**src/rtl/traffic_pkg.sv**
```systemverilog
// Shared encodings, default durations and timer states for the traffic light front end.
// No logic; constants only.
// Imported by the request/timer stage and the light controller.
package traffic_pkg;

    localparam logic [1:0] TSEL_GRN = 2'b00;
    localparam logic [1:0] TSEL_YEL = 2'b01;
    localparam logic [1:0] TSEL_PED = 2'b10;
    localparam logic [1:0] TSEL_SEC = 2'b11;

    localparam int DEF_TICK_DIV = 50000000;
    localparam int DEF_G_SEC    = 10;
    localparam int DEF_Y_SEC    = 3;
    localparam int DEF_PED_SEC  = 8;
    localparam int DEF_SEC_SEC  = 6;
    localparam int DEF_EXT_SEC  = 2;
    localparam int DEF_MAX_SEC  = 20;

    localparam logic [0:0] TMR_IDLE = 1'b0;
    localparam logic [0:0] TMR_RUN  = 1'b1;

    typedef enum logic [0:0] {
        ST_IDLE = TMR_IDLE,
        ST_RUN  = TMR_RUN
    } tmr_state_e;

endpackage

```
**src/rtl/sync_edge.sv**
```systemverilog
// 2-flop synchroniser followed by a registered rising-edge pulse.
// Latency: input rise sampled at edge k gives rise=1 after edge k+2.
// No backpressure; a held level yields a single pulse.
module sync_edge (
    input  logic Clock,
    input  logic Resetn,
    input  logic din,
    output logic rise
);

    logic meta_q;
    logic sync_q;
    logic prev_q;

    always_ff @(posedge Clock or negedge Resetn) begin
        if (!Resetn) begin
            meta_q <= 1'b0;
            sync_q <= 1'b0;
            prev_q <= 1'b0;
            rise   <= 1'b0;
        end else begin
            meta_q <= din;
            sync_q <= meta_q;
            prev_q <= sync_q;
            rise   <= sync_q & ~prev_q;
        end
    end

endmodule

```
**src/rtl/traffic_req_timer.sv**
```systemverilog
// Request conditioning and seconds-based phase timer feeding the light controller.
// Latency: raw request to s_req/p_req is 3 edges; expiry pulse registered with secs_left=0.
// No backpressure; clears and tmr_start are single-cycle strobes from the controller.
module traffic_req_timer
    import traffic_pkg::*;
#(
    parameter int TICK_DIV = DEF_TICK_DIV,
    parameter int G_SEC    = DEF_G_SEC,
    parameter int Y_SEC    = DEF_Y_SEC,
    parameter int PED_SEC  = DEF_PED_SEC,
    parameter int SEC_SEC  = DEF_SEC_SEC,
    parameter int EXT_SEC  = DEF_EXT_SEC,
    parameter int MAX_SEC  = DEF_MAX_SEC
) (
    input  logic       Clock,
    input  logic       Resetn,
    input  logic       S_in,
    input  logic       P_in,
    input  logic       C_in,
    input  logic       clr_s,
    input  logic       clr_p,
    input  logic       tmr_start,
    input  logic [1:0] tmr_sel,
    output logic       s_req,
    output logic       p_req,
    output logic       prefer_sec,
    output logic       t_sec,
    output logic       t_yellow,
    output logic       busy,
    output logic [5:0] secs_left
);

    localparam int CNT_W = (TICK_DIV > 1) ? $clog2(TICK_DIV) : 1;
    localparam logic [CNT_W-1:0] CNT_MAX = CNT_W'(TICK_DIV - 1);

    logic s_rise;
    logic p_rise;
    logic c_rise;

    sync_edge u_sync_s (.Clock(Clock), .Resetn(Resetn), .din(S_in), .rise(s_rise));
    sync_edge u_sync_p (.Clock(Clock), .Resetn(Resetn), .din(P_in), .rise(p_rise));
    sync_edge u_sync_c (.Clock(Clock), .Resetn(Resetn), .din(C_in), .rise(c_rise));

    // A new press in the same cycle as its clear must survive.
    always_ff @(posedge Clock or negedge Resetn) begin
        if (!Resetn) begin
            s_req      <= 1'b0;
            p_req      <= 1'b0;
            prefer_sec <= 1'b1;
        end else begin
            s_req <= s_rise | (s_req & ~clr_s);
            p_req <= p_rise | (p_req & ~clr_p);
            if (clr_s && !clr_p) begin
                prefer_sec <= 1'b0;
            end else if (clr_p && !clr_s) begin
                prefer_sec <= 1'b1;
            end
        end
    end

    logic [CNT_W-1:0] pre_cnt;
    logic             tick;

    assign tick = (pre_cnt == CNT_MAX);

    always_ff @(posedge Clock or negedge Resetn) begin
        if (!Resetn) begin
            pre_cnt <= '0;
        end else if (tmr_start || tick) begin
            pre_cnt <= '0;
        end else begin
            pre_cnt <= pre_cnt + 1'b1;
        end
    end

    logic [5:0] sel_dur;

    always_comb begin
        sel_dur = 6'(G_SEC);
        case (tmr_sel)
            TSEL_GRN: sel_dur = 6'(G_SEC);
            TSEL_YEL: sel_dur = 6'(Y_SEC);
            TSEL_PED: sel_dur = 6'(PED_SEC);
            TSEL_SEC: sel_dur = 6'(SEC_SEC);
            default:  sel_dur = 6'(G_SEC);
        endcase
    end

    // secs_left >= 1 while running, so the 7-bit sum never underflows.
    logic [6:0] ext_sum;
    logic [5:0] ext_val;

    assign ext_sum = {1'b0, secs_left} - {6'd0, tick} + 7'(EXT_SEC);
    assign ext_val = (ext_sum > 7'(MAX_SEC)) ? 6'(MAX_SEC) : ext_sum[5:0];

    logic [0:0] state;
    logic [1:0] sel_q;

    assign busy = (state == TMR_RUN);

    always_ff @(posedge Clock or negedge Resetn) begin
        if (!Resetn) begin
            state     <= TMR_IDLE;
            sel_q     <= TSEL_GRN;
            secs_left <= '0;
            t_sec     <= 1'b0;
            t_yellow  <= 1'b0;
        end else begin
            t_sec    <= 1'b0;
            t_yellow <= 1'b0;
            if (tmr_start) begin
                state     <= TMR_RUN;
                sel_q     <= tmr_sel;
                secs_left <= sel_dur;
            end else if (state == TMR_RUN) begin
                if (sel_q == TSEL_SEC && c_rise) begin
                    secs_left <= ext_val;
                end else if (tick) begin
                    secs_left <= secs_left - 6'd1;
                    if (secs_left == 6'd1) begin
                        state <= TMR_IDLE;
                        if (sel_q == TSEL_YEL) begin
                            t_yellow <= 1'b1;
                        end else begin
                            t_sec <= 1'b1;
                        end
                    end
                end
            end
        end
    end

endmodule

```
**config.mk**
```make
export PLATFORM = ihp-sg13g2
export DESIGN_NAME = traffic_req_timer
export DESIGN_NICKNAME = d
export VERILOG_FILES = /design/src/rtl/traffic_pkg.sv /design/src/rtl/sync_edge.sv /design/src/rtl/traffic_req_timer.sv
export SDC_FILE = /design/constraint.sdc
export NUM_CORES = 1
export LEC_CHECK = 0
export ABC_AREA = 1
export ABC_CLOCK_PERIOD_IN_PS = 2600
export BUFFER_PORTS_ARGS = -buffer_cell sg13g2_buf_2
export CORE_MARGIN = 20
export CORE_UTILIZATION = 60
export CTS_CLUSTER_SIZE = 6
export DETAILED_ROUTE_END_ITERATION = 8
export PLACE_DENSITY = 0.89
export SYNTH_ARGS = -nofsm -noshare
export SYNTH_HDL_FRONTEND = slang
export SYNTH_SLANG_ARGS = --single-unit
```
**constraint.sdc**
```tcl
create_clock -name Clock -period 2.6 [get_ports Clock]
set_input_delay 0.39 -clock Clock [delete_from_list [all_inputs] [get_ports Clock]]
set_output_delay 0.39 -clock Clock [all_outputs]
set_load 0.01 [all_outputs]
```
# [Word-level counts from Yosys, hierarchy flattened]
# Index checks and enable logic that the tools add are counted.
[op_classes] n_addsub=4 order_cmp=1 eq_ne=7 muxes=26 bitwise_logic=12 n_reduce_logical=11
[ops] operator="2-to-1 mux 6 bit" n=5
[ops] operator="adder 26 x 1 -> 26 bit, second input constant" n=1
[ops] operator="equality test 26 bit, second input constant" n=1
[ops] operator="2-to-1 mux 26 bit" n=1
[ops] operator="one-hot mux 6 bit (4 select lines)" n=1
[ops] operator="2-to-1 mux 1 bit" n=19
[ops] operator="adder 7 x 2 -> 7 bit, second input constant" n=1
[ops] operator="> comparator 7 x 5 -> 1 bit, second input constant" n=1
[ops] operator="subtractor 6 x 1 -> 7 bit" n=1
[ops] operator="equality test 2 bit, second input constant" n=3
[ops] operator="equality test 6 x 1 -> 1 bit, second input constant" n=1
[ops] operator="subtractor 6 x 1 -> 6 bit, second input constant" n=1
[ops] operator="AND 1 bit" n=5
[ops] operator="NOT 1 bit" n=5
[ops] operator="equality test 2 x 1 -> 1 bit, second input constant" n=2
[ops] operator="nonzero test 2 bit" n=2
[ops] operator="logical AND 1 bit" n=3
[ops] operator="nonzero test 3 bit" n=1
[ops] operator="zero test 1 bit" n=2
[ops] operator="zero test 2 bit" n=1
[ops] operator="bitwise OR 1 bit" n=2
[ops] operator="AND reduction 2 bit" n=1
[ops] operator="logical OR 1 bit" n=1
[totals] reg_bits=52 inputBits=10 output_inout_bits=12

# [Logic depth before layout (Yosys ltp)]
# Gate-level depths: netlist of the first run.
[depth] depth_word=8 ltp_mapped=13 mapped_depth_nobuf=13

# [By module]
# A second synthesis of the first run with hierarchy kept.
[unflattened] hier_cells=272 hier_area_um2=4356.3
[modules_own_cells] module="traffic_req_timer" n_inst=1 cells_per_inst=254 area_per_inst_um2=3714.0 seq_area_each_um2=1959.6
[modules_own_cells] module="sync_edge" n_inst=3 cells_per_inst=6 area_per_inst_um2=214.1 seq_area_each_um2=196.0

# [Worst setup path after synthesis of the first run]
# OpenSTA, ideal clock, no wires.
[synth_path] kind="register -> register" from="reg pre_cnt[0]" to="reg pre_cnt[25]" setup_time_ns=0.119 t_arrival_ns=1.554 t_required_ns=2.481 setup_slack_ns=0.926 path_stages_with_launch=12 path_cell_list="dfrbpq_1 > nand2_2 > nor3_2 > nand4_1 > nor3_2 > nand4_1 > nor3_2 > nand4_1 > nor3_2 > nand2_2 > nand2b_2 > nor2b_2"
[synth_via] elab_chain_cells=3
[synth_rtl] element="start: declaration" line_no="traffic_req_timer.sv:61" rtl="logic [CNT_W-1:0] pre_cnt;"
[synth_rtl] element="start signal: assignment" line_no="traffic_req_timer.sv:72" rtl="pre_cnt <= pre_cnt + 1'b1;"
[synth_rtl] element="parallel branches: the longest is 2 deep, another holds adder 26 x 1 -> 26 bit"
[synth_rtl] element="2-to-1 mux 26 bit *" line_no="traffic_req_timer.sv:69" rtl="end else if (tmr_start || tick) begin"
# Mark *: on every way between the ends.
# A chain may end at the register's enable or synchronous reset.

# [Final worst setup path of the first run]
# Same ends and word-level chain as after synthesis.

==> run summary, run 1 <==
CP most frequent cell = nor3_2
Detailed Routing Iterations Pass 1 = 4
register area share after synthesis = 58.8%
share of cells above drive strength 1 = 13.1%
buffer and inverter count on the worst path = 0
Fin Setup TNS = 0 ns
DR vias/cell = 6.04
Layout Cells excl Fill = 313
width of the die = 125 µm
Max Slew Vio Count = 0
FP Rows = 21
#FFs+latches synth = 52
clock root buffer = buf_4
Worst Tran Pin Value = 0.309 ns
vias in the first global route = 1852
synth-to-layout area growth = 9.30%
clock latency on the worst-skew pair = 0.23 ns
Post-CTS Setup Bufs = 0
unrepaired setup endpoints after global routing = no
Leak Pwr = 146 nW
Peak supply drop = 2.43 mV
Cells after DPL = 300
GR Util All Layers = 6.03%
top-area cell type share of the netlist area = 58.8%
port bufs = 21
dominant cells by area after synthesis = dfrbpq_1, nor2_1, nor3_1
total core area = 6710 µm²
Post-synth top flop = dfrbpq_1
first-pass GRT wire length = 10900 µm
CTS tree = built
Fmax = 498 MHz
Hold Vio Cnt, Final = 0
Final setup viols = 0
Ant. Diodes = 0
slew margin rel. = 87.7%
Critical Path End Type = register
Critical-path top delay cell = nand4_1
CP cell instances = nand2_2, nor3_2, nand4_1, nor3_2, nand4_1, nor3_2, nand4_1, nor3_2, nand2_2, nand2b_2, nor2b_2
drt initial violations = 77
YS warnings = 1
CTS Hold Bufs = 0
DR vias = 1892
MaxCap Viol Count = 0
post-synth top area cell = dfrbpq_1
CP Max Fanout = 5
worst path arrival time = 2.12 ns
syn_nets = 281
outcome = complete, no violations
Largest delay share family, worst path = simple AND/OR/NAND/NOR gates
synthesized area per cell = 16.0 µm²
CP Data Required Time = 2.71 ns
Routed WL per cell = 20.8 µm
Synth Instances = 271
Reg clk slew, reported paths = 0.05 ns
post-CTS resize count = 0
routed wire length = 6510 µm
CP max stage delay = 0.28 ns
pwr/cell area = 324 nW/µm²
antenna-violating nets left = 0
# Taps = 0
commonest cells in the netlist = dfrbpq_1, nor2_1, inv_1
clock tree sinks = 52
Hold Crit Class = register to register
CTS buffer count = 9
CP startpoint kind = register
Initial Util = 64.6%
largest net degree at the start of global routing = 9
top-count cell post-synth = dfrbpq_1
pins over their fanout limit = 0
Setup Crit Path Kind = register to register
full die area = 15600 µm²
post-synthesis cell area = 4330 µm²
Ports = 22
GPL Wtd Cong = 0.500
Final min period = 2.01 ns
Post-DP HPWL = 5130 µm
antenna violations before repair = 0
Final period util = 77.2%
# H-tree levels = 3
Worst Skew = 0.00886 ns
Netlist cell types = 25
drc violations = 0
DIE HEIGHT = 125 µm
Nets = 321
GR Overflow Total = 0
clk buf depth = 2
[placed cells by master (no fill, tap or decap), drive strengths merged]
master  netlist  final
a21oi        10     10
o21ai        13     13
nor4          4      4
a22oi         2      2
nor2b         6      6
nand2b        3      3
a21o          3      3
nand2        26     26
nand4         8      8
dfrbpq       52     52
buf           3     41
or4           1      1
and2          1      1
nor2         51     51
xnor2         2      2
inv          45     49
nor3         31     31
and3          1      1
nand3         9      9
[worst paths after layout]
check | slack [ns] | end | cells after the start | startpoint
setup reg to reg | 0.59 | pre_cnt[25] | 11 | pre_cnt[0]
hold / removal | 0.20 | u_sync_p.sync_q | 0 | u_sync_p.meta_q
setup / recovery | 0.59 | pre_cnt[25] | 11 | pre_cnt[0]
hold reg to reg | 0.20 | u_sync_p.sync_q | 0 | u_sync_p.meta_q
min in group asynchronous | 0.39 | pre_cnt[21] | 1 | Resetn
max in group asynchronous | 1.46 | s_req | 4 | Resetn
[state kept, by name (all words and copies together) (netlist names)]
name             count
t_sec                1
p_req                1
s_req                1
u_sync_p.prev_q      1
u_sync_p.sync_q      1
u_sync_s.sync_q      1
secs_left            6
u_sync_s.rise        1
u_sync_s.prev_q      1
u_sync_c.sync_q      1
u_sync_c.meta_q      1
busy                 1
u_sync_p.meta_q      1
t_yellow             1
u_sync_c.prev_q      1
u_sync_s.meta_q      1
u_sync_p.rise        1
sel_q                2
u_sync_c.rise        1
prefer_sec           1
pre_cnt             26
[report_power, final]
part | switching, mW | internal [mW]
Clock | 0.163 | 0.132
Combinational | 0.0685 | 0.0422
Sequential | 0.0199 | 1.11
[metrics by stage]
step	power, mW	hold slack (ns)	setup slack (ns)	util, %	cell area (µm²)
global placement	1.25	0.184	0.771	68.3	4580
global route	1.58	0.200	0.401	70.6	4740
CTS	1.54	0.197	0.619	70.6	4740
floorplan	1.20	0.184	0.926	-	4330
detailed placement	1.25	0.184	0.637	68.3	4580
finish	1.54	0.196	0.593	70.6	4740
[area by class of cell]
type                            count  area, µm²
Clock buffer                        9        131
Clock inverter                      4       21.8
Fill cell                         310       1970
Inverter                           45        247
Multi-Input combinational cell    171       1520
Sequential cell                    52       2550
Timing Repair Buffer               32        272
[layer usage]
metal   global-route usage, %  share of wire [%]  routed length, µm
Metal5                      0               0.12                  8
Metal4                 0.0900                4.2                275
Metal3                   8.96                 42               2750
Metal2                   16.0                 53               3480
[cell families (layout without fill, tap and decap cells)]
family	after synthesis	after routing	share of synthesized area, %
xor+xnor	2	2	0.670
flops	52	52	58.8
simple gates	141	141	28.1
compound gates	28	28	6.20
buf+inv	48	90	6.20
[worst register-to-register path: cells and delay by family, from the launching register on]
| family | cells | stage delay [ns] |
|---|---|---|
| DFF | 1 | 0.21 |
| and+or+nand+nor | 11 | 1.69 |
Power figures use the tool's default switching activity.
==> run 2, diff against run 1 <==
--- a/config.mk
+++ b/config.mk
@@ -5,14 +5,14 @@
 export SDC_FILE = /design/constraint.sdc
 export NUM_CORES = 1
 export LEC_CHECK = 0
-export ABC_AREA = 1
-export ABC_CLOCK_PERIOD_IN_PS = 2600
+export ABC_AREA = 0
+export ABC_CLOCK_PERIOD_IN_PS = 1600
 export BUFFER_PORTS_ARGS = -buffer_cell sg13g2_buf_2
 export CORE_MARGIN = 20
-export CORE_UTILIZATION = 60
+export CORE_UTILIZATION = 53
 export CTS_CLUSTER_SIZE = 6
 export DETAILED_ROUTE_END_ITERATION = 8
-export PLACE_DENSITY = 0.89
+export PLACE_DENSITY = 0.83
 export SYNTH_ARGS = -nofsm -noshare
 export SYNTH_HDL_FRONTEND = slang
 export SYNTH_SLANG_ARGS = --single-unit
==> constraint.sdc (replaced) <==
create_clock -name Clock -period 1.6 [get_ports Clock]
set_input_delay 0.24 -clock Clock [delete_from_list [all_inputs] [get_ports Clock]]
set_output_delay 0.24 -clock Clock [all_outputs]
set_load 0.01 [all_outputs]
==> run summary, run 2 <==
drt initial violations = 166
Metal4 usage = 0.134%
synth-to-layout area growth = 9.61%
Worst Skew = 0.00510 ns
unrepaired setup endpoints after global routing = no
outcome = complete, no violations
GRT Metal3 Usage = 8.38%
Detailed Routing Iterations Pass 1 = 4
# H-tree levels = 3
Routed WL per cell = 22.6 µm
first-pass GRT wire length = 11400 µm
# Taps = 0
total core area = 8050 µm²
CP Data Required Time = 1.72 ns
Fin Setup TNS = 0 ns
fin util = 62.4%
area fraction in compound gates after synthesis = 6.88%
#FFs+latches synth = 52
Final min period = 1.44 ns
Netlist cell types = 28
syn_nets = 274
Switching Fraction = 15.7%
Largest Register = pre_cnt
largest net degree at the start of global routing = 9
CP Max Fanout = 4
Initial Util = 57.0%
mux contribution to synthesized area = 0.791%
biggest registers after layout = pre_cnt (26), secs_left (6), sel_q (2)
Fillers = 405
CTS tree = built
synthesized area per cell = 17.4 µm²
crit path launch = pre_cnt[13]
DIE HEIGHT = 133 µm
busiest layer in global routing = Metal2
commonest cells in the netlist = dfrbpq_1, nor2_1, nand2_1
antenna-violating nets left = 0
top-count cell post-synth = dfrbpq_1
Combinational Power Share = 6.0%
post-synth top area cell = dfrbpq_1
Multi-input gate area = 1910 µm²
vias in the first global route = 1975
hold_sp = C_in
register area share after synthesis = 55.5%
share of cells above drive strength 1 = 11.7%
CP cell instances = nand3_1, nor4_2, nand4_1, buf_1, a21oi_1, or2_1, a21o_1
post-CTS resize count = 0
antenna violations before repair = 0
Leak Pwr = 215 nW
CP max stage delay = 0.24 ns
clk buf depth = 2
clock tree sinks = 52
commonest cells after routing, fill and taps aside = dfrbpq_1, nor2_1, buf_2
routed wire length = 6950 µm
port bufs = 21
Critical Path End Type = register
number of flip-flops in the largest register = 26
FP Rows = 23
Hold Vio Cnt, Final = 0
Hold Crit Class = input port to register
width of the die = 133 µm
commonest non-fill, non-tap cell in the layout = dfrbpq_1
worst path arrival time = 1.56 ns
Nets = 315
Peak supply drop = 2.79 mV
dominant cells by area after synthesis = dfrbpq_1, nor2_1, xor2_1
DR vias = 1929
DR vias/cell = 6.28
YS warnings = 1
MaxCap Viol Count = 0
main combinational cell family by area after synthesis = simple AND/OR/NAND/NOR gates
GR Util All Layers = 5.64%
CP startpoint kind = register
Final period util = 90.1%
simple-gate area share of the yosys netlist = 25.7%
Post-DP HPWL = 5080 µm
Ports = 22
GPL Wtd Cong = 0.475
Post-CTS Setup Bufs = 0
clock root buffer = buf_4
slew margin rel. = 89.4%
Internal Dissipation = 2.07 mW
Post-synth top flop = dfrbpq_1
CTS buffer count = 9
storage element area = 2550 µm²
Critical-path top delay cell = nand4_1
pwr/cell area = 487 nW/µm²
Setup Crit Path Kind = register to register
Reg clk slew, reported paths = 0.05 ns
Worst Tran Pin Value = 0.266 ns
Largest delay share family, worst path = simple AND/OR/NAND/NOR gates
xor/xnor share of the synthesized area = 8.22%
buffer and inverter count on the worst path = 1
CTS Hold Bufs = 0
pins over their fanout limit = 0
post-synthesis cell area = 4590 µm²
clock power share = 19.9%
Max Slew Vio Count = 0
drc violations = 0
FF-to-FF Start = pre_cnt[13]
sequential share of power = 74.1%
NetSw = 0.385 mW
GR Util Metal2 = 14.9%
Synth Instances = 264
top-area cell type share of the netlist area = 55.5%
Ant. Diodes = 0
Fmax = 693 MHz
full die area = 17700 µm²
GR Overflow Total = 0
clock latency on the worst-skew pair = 0.23 ns
Final setup viols = 0
-- run 2: changes by cell type after synthesis, moves of 6 or more --
cell | before | now
nor3_1 | 27 | 9
buf_1 | 3 | 10
xor2_1 | 0 | 16
nand2b_1 | 2 | 12
nand2_1 | 24 | 18
nor2_1 | 50 | 41
inv_1 | 44 | 9
xnor2_1 | 2 | 10
nand3_1 | 9 | 15
-- run 2: area by class of cell --
cell class              count  area share (%)
repair buffers             41            7.36
clock inverters             4           0.433
flip-flops and latches     52            50.6
inverters                   9           0.974
clock buffers               9            2.60
multi-input cells         192            38.0
-- run 2: path summary, 6_finish.rpt --
| check | end | slack (ns) | cells after the start |
|---|---|---|---|
| worst max-delay path | secs_left[0] | 0.16 | 7 |
| worst min-delay path | u_sync_c.meta_q | 0.09 | 1 |
| worst max register to register | secs_left[0] | 0.16 | 7 |
| worst min register to register | u_sync_s.sync_q | 0.20 | 0 |
| max in group asynchronous | p_req | 0.92 | 3 |
| min in group asynchronous | pre_cnt[6] | 0.21 | 1 |
-- run 2: layer usage --
layer   routed length (µm)  up-vias
Metal1                   -     1016
Metal2                3880      862
Metal3                2810       51
Metal5                   0        -
Metal4                 261        0
-- run 2: stage by stage --
stage / hold slack [ns] / power (mW) / instance area, µm² / setup slack [ns] / instances
4_1_cts: 0.0831 / 2.47 / 5030 / 0.167 / 307
3_3_place_gp: 0.184 / 1.98 / 4880 / 0.218 / 294
3_5_place_dp: 0.184 / 1.98 / 4880 / 0.184 / 294
2_1_floorplan: 0.184 / 1.91 / 4590 / 0.162 / 264
5_1_grt: 0.0659 / 2.52 / 5030 / 0.0290 / 307
6_report: 0.0942 / 2.45 / 5030 / 0.158 / 307
-- run 2: power by group through the flow --
stage               Sequential (mW)  Clock [mW]  Combinational, mW
floorplan                      1.84           0             0.0778
global placement               1.84           0              0.144
detailed placement             1.84           0              0.146
CTS                            1.82       0.504              0.148
global route                   1.82       0.542              0.164
finish                         1.82       0.488              0.147
-- run 2: cell families after synthesis --
logic type | Yosys count
buffers and inverters | 20
AOI/OAI and AO/OA | 32
xor gates and xnor gates | 26
and+or+nand+nor | 132
DFF | 52
muxes | 2
==> run 3, diff against run 2 <==
--- a/config.mk
+++ b/config.mk
@@ -13,6 +13,7 @@
 export CTS_CLUSTER_SIZE = 6
 export DETAILED_ROUTE_END_ITERATION = 8
 export PLACE_DENSITY = 0.83
+export REMOVE_ABC_BUFFERS = 1
 export SYNTH_ARGS = -nofsm -noshare
 export SYNTH_HDL_FRONTEND = slang
 export SYNTH_SLANG_ARGS = --single-unit
==> run summary, run 3 (same netlist as run 2, synthesis figures left out) <==
post-CTS resize count = 0
GR Util All Layers = 5.55%
slew margin rel. = 90.1%
share of cells above drive strength 1 = 11.3%
busiest layer in global routing = Metal2
FF-to-FF Start = pre_cnt[1]
Fin Setup TNS = 0 ns
Worst Tran Pin Value = 0.248 ns
number of flip-flops in the largest register = 26
full die area = 17700 µm²
port bufs = 21
antenna violations before repair = 0
FP Rows = 23
Nets = 319
CP Max Fanout = 8
antenna-violating nets left = 0
DR vias = 1953
Final setup viols = 0
# H-tree levels = 3
MaxCap Viol Count = 0
crit path launch = pre_cnt[1]
Leak Pwr = 213 nW
unrepaired setup endpoints after global routing = no
Critical Path End Type = register
# Taps = 0
Area after DPL = 4870 µm²
Peak supply drop = 2.55 mV
clk buf depth = 2
total core area = 8050 µm²
Post-CTS Setup Bufs = 0
routed wire length = 6820 µm
Design Area, Final = 5030 µm²
CP startpoint kind = register
overall power = 2.44 mW
Hold Vio Cnt, Final = 0
Setup Crit Path Kind = register to register
GPL Wtd Cong = 0.484
DIE HEIGHT = 133 µm
Metal4 usage = 0.0804%
Initial Util = 57.0%
pwr/cell area = 486 nW/µm²
worst path arrival time = 1.53 ns
Max Slew Vio Count = 0
GRT Metal3 Usage = 8.50%
first-pass GRT wire length = 11200 µm
Worst Skew = 0.00618 ns
CTS buffer count = 9
Post-DP HPWL = 5150 µm
GR Overflow Total = 0
Largest Register = pre_cnt
largest net degree at the start of global routing = 9
Final min period = 1.42 ns
Routed WL per cell = 21.9 µm
CTS Hold Bufs = 0
drt initial violations = 129
CTS tree = built
GR Util Metal2 = 14.4%
Final period util = 88.7%
Hold Crit Class = input port to register
synth-to-layout area growth = 9.69%
clock root buffer = buf_4
vias in the first global route = 2014
commonest cells after routing, fill and taps aside = dfrbpq_1, nor2_1, buf_2, buf_1, nand2_1
Ports = 22
hold_sp = C_in
Fillers = 402
outcome = complete, no violations
Reg clk slew, reported paths = 0.05 ns
clock tree sinks = 52
Fmax = 705 MHz
Detailed Routing Iterations Pass 1 = 4
biggest registers after layout = pre_cnt (26), secs_left (6), sel_q (2)
DR vias/cell = 6.28
Ant. Diodes = 0
clock latency on the worst-skew pair = 0.23 ns
commonest non-fill, non-tap cell in the layout = dfrbpq_1
fin util = 62.5%
CP Data Required Time = 1.71 ns
pins over their fanout limit = 0
drc violations = 0
width of the die = 133 µm
[run 3: cell types whose count changed in the layout (fill, tap and decap cells not counted), sizes merged]
cell / change
buf: +4
[run 3: final timing paths]
check,endpoint,slack (ns),depth (start not counted)
hold / removal,u_sync_c.meta_q,0.09,1
min in group asynchronous,pre_cnt[24],0.20,1
setup / recovery,pre_cnt[9],0.18,7
setup reg to reg,pre_cnt[9],0.18,7
hold reg to reg,u_sync_s.sync_q,0.20,0
max in group asynchronous,pre_cnt[12],0.91,3
[run 3: worst max-delay path, cell delays in order, from the launching register on]
cell,delay (ns)
dfrbpq_1,0.23
nand4_1,0.14
buf_4,0.12
nor2_2,0.10
nand4_1,0.26
nand2b_1,0.18
buf_1,0.20
nor2_1,0.07
[run 3: final cells by class]
class	instances	area (µm²)	share of cell area, %
clock buffer	9	131	2.60
clock inverter	4	21.8	0.433
inverter	9	49.0	0.973
multi-input combinational	192	1910	38.0
sequential	52	2550	50.6
timing repair buffer	45	374	7.43
[run 3: routing by layer]
layer / routed length, µm / vias to the layer above
Metal1: - / 1031
Metal2: 3710 / 884
Metal3: 2910 / 38
Metal4: 207 / 0
Metal5: 0 / -
[run 3: where the power goes]
part,total [mW],switching [mW],internal [mW]
logic,0.144,0.0831,0.0609
registers,1.82,0.0292,1.79
clock network,0.483,0.268,0.215
total,2.44,0.381,2.06
[run 3: per-stage QoR]
step / hold WS (ns) / std cells / setup slack, ns
global route: 0.0606 / 311 / 0.0456
global placement: 0.185 / 297 / 0.230
floorplan: 0.184 / 253 / 0.165
finish: 0.0925 / 311 / 0.181
CTS: 0.0762 / 310 / 0.0921
detailed placement: 0.184 / 297 / 0.117
